**src/rtl/alu_issue_ctrl.sv**
```systemverilog
// ---------------------------------------------------------------------------
// alu_issue_ctrl
//
// Issue/writeback controller sitting in front of a 4-bit registered ALU.
// An instruction is accepted over a valid/ready handshake. Its operands are
// read from a 4-entry register file and presented to the ALU for one cycle.
// The ALU's registered result is written back one cycle later. The block
// also keeps the zero flag of the last retired instruction, a sticky
// overflow flag and a wrapping retired-instruction counter.
//
// Instruction word (in_instr):
//   [9]   imm_sel  0: src_a = reg[rs1], src_b = reg[rs2]
//                  1: src_a = reg[rd],  src_b = in_instr[3:0]
//   [8:6] opcode   passed through to the ALU; every opcode writes back
//   [5:4] rd
//   [3:2] rs1
//   [1:0] rs2
//
// Ports:
//   clk, reset        clock; synchronous active-high reset
//   in_valid/in_ready instruction handshake (ready only in IDLE)
//   in_instr          instruction word, see above
//   alu_src_a/b       ALU operands, zero outside EXEC
//   alu_opcode        ALU opcode, 000 outside EXEC
//   alu_out           ALU registered result (valid during WB)
//   alu_overflow      ALU registered overflow (valid during WB)
//   alu_zero          ALU registered zero (valid during WB)
//   clr_flags         clears ovf_sticky; a same-edge overflow wins
//   dbg_addr/dbg_data combinational register file read port
//   busy              controller not in IDLE
//   zero_flag         alu_zero of the last retired instruction
//   ovf_sticky        OR of alu_overflow since reset or last clear
//   retire            one-cycle pulse in the IDLE cycle after each WB
//   retired_cnt       retired instruction count, wraps to 0
//
// State table:
//   state | meaning
//   IDLE  | ready for a new instruction, ALU inputs parked at zero
//   EXEC  | operands and opcode driven to the ALU
//   WB    | ALU result valid; written back at the end of this cycle
// ---------------------------------------------------------------------------
module alu_issue_ctrl #(
    parameter int NREGS = 4,
    parameter int CNT_W = 8
) (
    input  logic             clk,
    input  logic             reset,
    input  logic             in_valid,
    input  logic [9:0]       in_instr,
    output logic             in_ready,
    output logic [3:0]       alu_src_a,
    output logic [3:0]       alu_src_b,
    output logic [2:0]       alu_opcode,
    input  logic [3:0]       alu_out,
    input  logic             alu_overflow,
    input  logic             alu_zero,
    input  logic             clr_flags,
    input  logic [1:0]       dbg_addr,
    output logic [3:0]       dbg_data,
    output logic             busy,
    output logic             zero_flag,
    output logic             ovf_sticky,
    output logic             retire,
    output logic [CNT_W-1:0] retired_cnt
);

    typedef enum logic [1:0] {
        IDLE = 2'd0,
        EXEC = 2'd1,
        WB   = 2'd2
    } state_t;

    state_t     state_q;
    state_t     state_d;
    logic [9:0] instr_q;
    logic [3:0] regs_q [NREGS];

    logic       accept;
    logic       wb_fire;
    logic       imm_sel;
    logic [2:0] op_q;
    logic [1:0] rd_q;
    logic [1:0] rs1_q;
    logic [1:0] rs2_q;
    logic [3:0] imm_q;

    assign imm_sel = instr_q[9];
    assign op_q    = instr_q[8:6];
    assign rd_q    = instr_q[5:4];
    assign rs1_q   = instr_q[3:2];
    assign rs2_q   = instr_q[1:0];
    assign imm_q   = instr_q[3:0];

    assign accept  = in_valid && in_ready;
    assign wb_fire = (state_q == WB);

    // ---------------- state register ----------------
    always_ff @(posedge clk) begin
        if (reset) begin
            state_q <= IDLE;
        end else begin
            state_q <= state_d;
        end
    end

    // ---------------- next-state logic ----------------
    always_comb begin
        state_d = state_q;
        case (state_q)
            IDLE:    if (accept) state_d = EXEC;
            EXEC:    state_d = WB;
            WB:      state_d = IDLE;
            default: state_d = IDLE;
        endcase
    end

    // ---------------- output logic ----------------
    always_comb begin
        in_ready   = 1'b0;
        busy       = 1'b1;
        alu_opcode = 3'b000;
        alu_src_a  = 4'd0;
        alu_src_b  = 4'd0;
        case (state_q)
            IDLE: begin
                in_ready = 1'b1;
                busy     = 1'b0;
            end
            EXEC: begin
                alu_opcode = op_q;
                if (imm_sel) begin
                    alu_src_a = regs_q[rd_q];
                    alu_src_b = imm_q;
                end else begin
                    alu_src_a = regs_q[rs1_q];
                    alu_src_b = regs_q[rs2_q];
                end
            end
            default: ;
        endcase
    end

    // Instruction latch; only loaded on a handshake so the word stays
    // stable through EXEC and WB.
    always_ff @(posedge clk) begin
        if (reset) begin
            instr_q <= '0;
        end else if (accept) begin
            instr_q <= in_instr;
        end
    end

    // Register file. The write lands at the WB->IDLE edge, so a debug read
    // during WB still shows the old contents.
    always_ff @(posedge clk) begin
        if (reset) begin
            for (int i = 0; i < NREGS; i++) begin
                regs_q[i] <= 4'd0;
            end
        end else if (wb_fire) begin
            regs_q[rd_q] <= alu_out;
        end
    end

    assign dbg_data = regs_q[dbg_addr];

    // Flags, retire pulse and counter. Reset takes priority, which also
    // drops any instruction still in EXEC or WB without writing it back.
    always_ff @(posedge clk) begin
        if (reset) begin
            zero_flag   <= 1'b1;
            ovf_sticky  <= 1'b0;
            retire      <= 1'b0;
            retired_cnt <= '0;
        end else begin
            retire <= wb_fire;
            if (wb_fire) begin
                zero_flag   <= alu_zero;
                retired_cnt <= retired_cnt + {{(CNT_W-1){1'b0}}, 1'b1};
            end
            // A new overflow beats a simultaneous clear.
            if (wb_fire && alu_overflow) begin
                ovf_sticky <= 1'b1;
            end else if (clr_flags) begin
                ovf_sticky <= 1'b0;
            end
        end
    end

endmodule

```
**config.mk**
```make
export PLATFORM = asap7
export DESIGN_NAME = alu_issue_ctrl
export DESIGN_NICKNAME = d
export VERILOG_FILES = /design/src/rtl/alu_issue_ctrl.sv
export SDC_FILE = /design/constraint.sdc
export NUM_CORES = 1
export LEC_CHECK = 0
export BUFFER_PORTS_ARGS = -buffer_cell BUFx2_ASAP7_75t_R
export CORE_AREA = 1.5 1.5 10.6 9.9
export CORNER = TC
export CTS_CLUSTER_SIZE = 20
export DETAILED_ROUTE_END_ITERATION = 12
export DIE_AREA = 0 0 12.1 11.4
export GPL_TIMING_DRIVEN = 0
export PLACE_DENSITY = 0.76
export SETUP_SLACK_MARGIN = 10.0
export SYNTH_ARGS = -nofsm -noshare
export SYNTH_HDL_FRONTEND = slang
export SYNTH_SLANG_ARGS = --single-unit
```
**constraint.sdc**
```tcl
# times in ps, capacitances in fF
create_clock -name clk -period 380 [get_ports clk]
set_input_delay 114 -clock clk [delete_from_list [all_inputs] [get_ports clk]]
set_output_delay 114 -clock clk [all_outputs]
set_load 10 [all_outputs]
```
==> flow_summary.ini, run 1 <==
[die]
core_area_um2 = 73.5
die_h_um = 11.4
dieWidth_um = 12.1
die_area_um2 = 138
io_pins = 50
start_util = 0.488
rows = 30

[synthesis]
ys_ff_latch = 45
synth_nets = 314
synth.distinct_cells = 30
synth_top_area_frac = 0.366
async_reset_ff_frac = 0
ys_seq_area_frac = 0.366
synth_top_area_cell = DFFHQNx1
syn_avg_cell_area_um2 = 0.123
synthMostInstantiatedCell = DFFHQNx1
synth_top_flop_cell = DFFHQNx1
synth_area_um2 = 35.9
yosys-top-cells-area = DFFHQNx1 (37%), OA211x2 (12%), AO21x1 (8.8%)
synthTopCellsByCount = DFFHQNx1 (45), OA211x2 (38), AO21x1 (36), INVx1 (36), NAND2x1 (26)
yosysWarnings = 1
synthCells = 292

[worst_setup_path]
crit_type = register to output port
worst-endpoint-required_ps = 266
cp-start-kind = register
crit_fanout = 6
rr_worst_depth = 4
cp-end-kind = output port
critical_path_arrival_ps = 297

[clocking]
cts_made_buffers = 5
worstSkewPairLatency_ps = 57
cts_root_buffer = BUFx2
htree_levels = 2
clkTransAtPathRegs_ps = 44
clock-sinks = 45
cts_tree = done
clock_path_buffers = 2

[detailed_routing]
drt_iter0_markers = 59
vias = 2829
drc = 0
avgRoutedWirePerCell_um = 1.76
first_pass_iters = 4
ant_nets = 0
avgViaCountPerCell = 6.80
drt-total-wl_um = 734

[sta]
setup_ws_ps = -31.0
tightest_slew_ps = 62.0
finalMaxSlewViolations = 0
fin_crit_sh = 1.08
setup_viol = 4
fin_crit_ps = 411
max_slew_margin = 0.806
rsz0062_at_grt = yes
hold_violations = 0
skew_ps = 6.92
fmax_ghz = 2.43

[worst_hold_path]
hp-class = register to register
min_path_cells = 2

[power]
power_density_nw_per_um2 = 7220
ir_worst_vdd_mv = 2.28
power_leakage_nw = 45.5

[grt]
track_usage = 0.0641
grt_overflow = 0
grt_max_degree = 15
grt_pass1_wl_um = 1200
grt_pass1_vias = 2609

[placement]
pre_cts_slack_ps = -12.6
placed_cells = 398
numPortBuffers = 46
routabilityCongestion = 0.562
dp_hpwl_um = 577

[cells_and_area]
area_growth_pct = 23.3
post-route-util = 0.602
fin_nets = 378
finalNonFillerCells = 416
insertedDiodeCount = 0
drive_above_1_share = 0.466

[flow_run]
drv_cap = 0

[status]
violations = setup timing
outcome = finished with violations
[path summary, 6_finish.rpt]
check	startpoint	to	slack, ps
max	register	alu_src_b[0]	-31
min	retired_cnt[3]$_SDFFE_PP0P_	retired_cnt[3]$_SDFFE_PP0P_	70
max reg2reg	retired_cnt[1]$_SDFFE_PP0P_	retired_cnt[7]$_SDFFE_PP0P_	145
min reg2reg	retired_cnt[3]$_SDFFE_PP0P_	retired_cnt[3]$_SDFFE_PP0P_	70
[cell usage in the layout, fill, tap and decap left out, types with 5 or more instances in the layout]
| master | instances |
|---|---|
| NAND2x1 | 26 |
| INVx1 | 33 |
| OA211x2 | 38 |
| NOR2x1 | 11 |
| AND2x2 | 18 |
| OR3x1 | 7 |
| BUFx2 | 47 |
| OAI21x1 | 13 |
| AND3x1 | 6 |
| AO21x1 | 32 |
| BUFx3 | 15 |
| OA21x2 | 10 |
| BUFx6f | 17 |
| AO21x2 | 5 |
| DFFHQNx1 | 45 |
[timing repair]
item | CTS | global route
pin swaps | 13 | 5
resized for setup | 44 | 6
setup buffers | 7 | 1
cloned | 3 | 0
hold buffers | 0 | 0
endpoints found under the setup margin | 12 | 13
[per-stage QoR]
stage | power, mW | hold slack (ps) | setup TNS [ps] | cell area, µm²
after floorplan | 0.216 | 67.9 | 0 | 35.9
after global placement | 0.228 | 70.0 | -44.7 | 41.0
after detailed placement | 0.228 | 71.1 | -47.8 | 41.0
after CTS | 0.319 | 69.2 | -118 | 44.0
after global routing | 0.328 | 71.6 | -172 | 44.2
final | 0.320 | 69.8 | -119 | 44.2
[power breakdown]
part	internal (mW)	total, mW	switching (mW)
Clock	0.0413	0.0875	0.0463
Combinational	0.0392	0.0812	0.0419
Sequential	0.146	0.151	0.00456
[worst max-delay path: stages (launching register included)]
cell	delay, ps
DFFHQNx1	61
BUFx6f	24
BUFx6f	18
NAND2x1	7
OA211x2	35
OR3x1	30
OA211x2	39
BUFx6f	24
[layer usage]
metal / wire length, µm / share of wire / vias to the layer above / GRT usage
M7: 0 / 0 / - / 0
M6: 0 / 0 / 0 / 0
M5: 28 / 0.038 / 0 / 0.0195
M4: 60 / 0.082 / 37 / 0.0221
M3: 347 / 0.47 / 150 / 0.123
M2: 297 / 0.40 / 1507 / 0.148
M1: - / - / 1135 / -
[final cells by class]
cell class              count  area (µm²)
flip-flops and latches     45        13.1
clock inverters             1       0.102
plain buffers              20        2.17
fillers                   417        29.2
multi-input cells         188        19.2
repair buffers             57        5.18
inverters                  39        1.88
clock buffers               6       0.802
well taps                  60        1.75
[cells by family (layout without fill, tap and decap cells)]
family,Yosys count,in the layout,synth area share
DFF,45,45,0.366
and+or+nand+nor,84,84,0.226
xor gates and xnor gates,1,1,0.00447
AOI/OAI and AO/OA,103,103,0.304
buffers and inverters,59,123,0.0996
No activity file was read; power rests on OpenSTA's default activity.
==> inputs of run 2 (changes only) <==
SETUP_SLACK_MARGIN = 30.0   (was 10.0)
==> flow_summary.ini, run 2 (synthesis results as in run 1) <==
[status]
outcome = finished with violations
violations = setup timing

[power]
power_leakage_nw = 48.3
power_switching_mw = 0.0934
comb_power_share = 0.241
internal_power_mw = 0.256
clockPowerShare = 0.327
fin_total_pwr_mw = 0.349
p_sw_frac = 0.268
ir_worst_vdd_mv = 2.83
p_seq_frac = 0.432
power_density_nw_per_um2 = 7660

[cells_and_area]
drive_above_1_share = 0.479
final_common_cell = BUFx2
post-route-util = 0.620
area_growth_pct = 27.1
finalInstanceArea_um2 = 45.6
insertedDiodeCount = 0
mostFrequentLayoutCells = BUFx2 (46), DFFHQNx1 (45), OA211x2 (38)
seqCellArea_um2 = 13.1
fillers = 391
multi_input_area_um2 = 19.3
fin_nets = 382
finalNonFillerCells = 421

[sta]
tightest_slew_ps = 62.2
fmax_ghz = 2.41
finalMaxSlewViolations = 0
hold_violations = 0
setup_viol = 4
skew_ps = 6.73
fin_crit_sh = 1.09
setup_ws_ps = -35.2
max_slew_margin = 0.806
fin_crit_ps = 415
rsz0062_at_grt = yes

[grt]
track_usage = 0.0656
grt_max_degree = 15
grt_overflow = 0
grt_pass1_wl_um = 1220
grt_pass1_vias = 2603

[worst_setup_path]
critical_path_arrival_ps = 301
cp-start-kind = register
crit_fanout = 7
cp-end-kind = output port
worst-endpoint-required_ps = 266
crit_type = register to output port

[clocking]
clock_path_buffers = 2
cts_tree = done
htree_levels = 2
clkTransAtPathRegs_ps = 44
worstSkewPairLatency_ps = 57
clock-sinks = 45
cts_root_buffer = BUFx2
cts_made_buffers = 5

[detailed_routing]
drt_iter0_markers = 98
avgRoutedWirePerCell_um = 1.79
vias = 2815
first_pass_iters = 4
wl_m2_um = 300
drt-total-wl_um = 753
avgViaCountPerCell = 6.69
drc = 0
wl_m4_um = 55
ant_nets = 0
m3_length_um = 368

[placement]
numPortBuffers = 46
placed_cells = 398
dp_hpwl_um = 578
dpl_cell_area_um2 = 41.1
routabilityCongestion = 0.558

[die]
rows = 30
io_pins = 50
start_util = 0.488
core_area_um2 = 73.5
die_area_um2 = 138
die_h_um = 11.4
dieWidth_um = 12.1

[worst_hold_path]
hp-class = register to register

[flow_run]
drv_cap = 0
run 2: worst max-delay path, cell delays in order (launching register included):
cell,delay (ps)
DFFHQNx1,62
BUFx6f,25
BUFx12f,20
NAND2x1,7
OA211x2,36
OR3x1,31
OA211x2,37
BUFx6f,24
run 2: per-stage QoR:
| stage | TNS, ps | hold WS [ps] | setup WS [ps] |
|---|---|---|---|
| after floorplan | 0 | 67.9 | 30.3 |
| after global placement | 0 | 69.9 | 10.1 |
| after detailed placement | 0 | 70.5 | 9.28 |
| after CTS | -124 | 69.1 | -35.2 |
| after global routing | -193 | 71.2 | -45.6 |
| final | -133 | 69.1 | -35.2 |
run 2: layer usage:
layer,GRT usage,part of all wire,vias to the layer above
M1,-,-,1144
M6,0,0,0
M5,0.0192,0.039,0
M4,0.0224,0.073,35
M3,0.128,0.49,142
M2,0.148,0.40,1494
M7,0,0,-
run 2: layout make-up:
cell class | instances | area share
Buffer | 20 | 0.0515
Clock buffer | 8 | 0.0288
Inverter | 39 | 0.0416
Multi-Input combinational cell | 188 | 0.424
Sequential cell | 45 | 0.288
Tap cell | 60 | 0.0384
Timing Repair Buffer | 61 | 0.128
run 2: final timing paths:
path                          startpoint  depth (start not counted)                          end  slack (ps)
max                             register                          7                 alu_src_b[2]         -35
min reg2reg  retired_cnt[3]$_SDFFE_PP0P_                          2  retired_cnt[3]$_SDFFE_PP0P_          69
min          retired_cnt[3]$_SDFFE_PP0P_                          2  retired_cnt[3]$_SDFFE_PP0P_          69
max reg2reg      state_q[1]$_SDFFE_PP0P_                          5  retired_cnt[7]$_SDFFE_PP0P_         144
run 2: timing repair:
item / in CTS / in global routing
gates cloned: 3 / 0
setup endpoints to repair: 17 / 17
hold buffers: 0 / 0
hold endpoints to repair: 0 / 0
setup buffers: 7 / 5
pin swaps: 14 / 3
gates resized for setup: 63 / 5
run 2: power groups by stage:
stage | Sequential (mW) | Clock, mW | Combinational, mW
finish | 0.151 | 0.114 | 0.0842
global route | 0.151 | 0.119 | 0.0875
CTS | 0.151 | 0.115 | 0.0821
detailed placement | 0.157 | 0 | 0.0714
global placement | 0.157 | 0 | 0.0707
floorplan | 0.157 | 0 | 0.0594
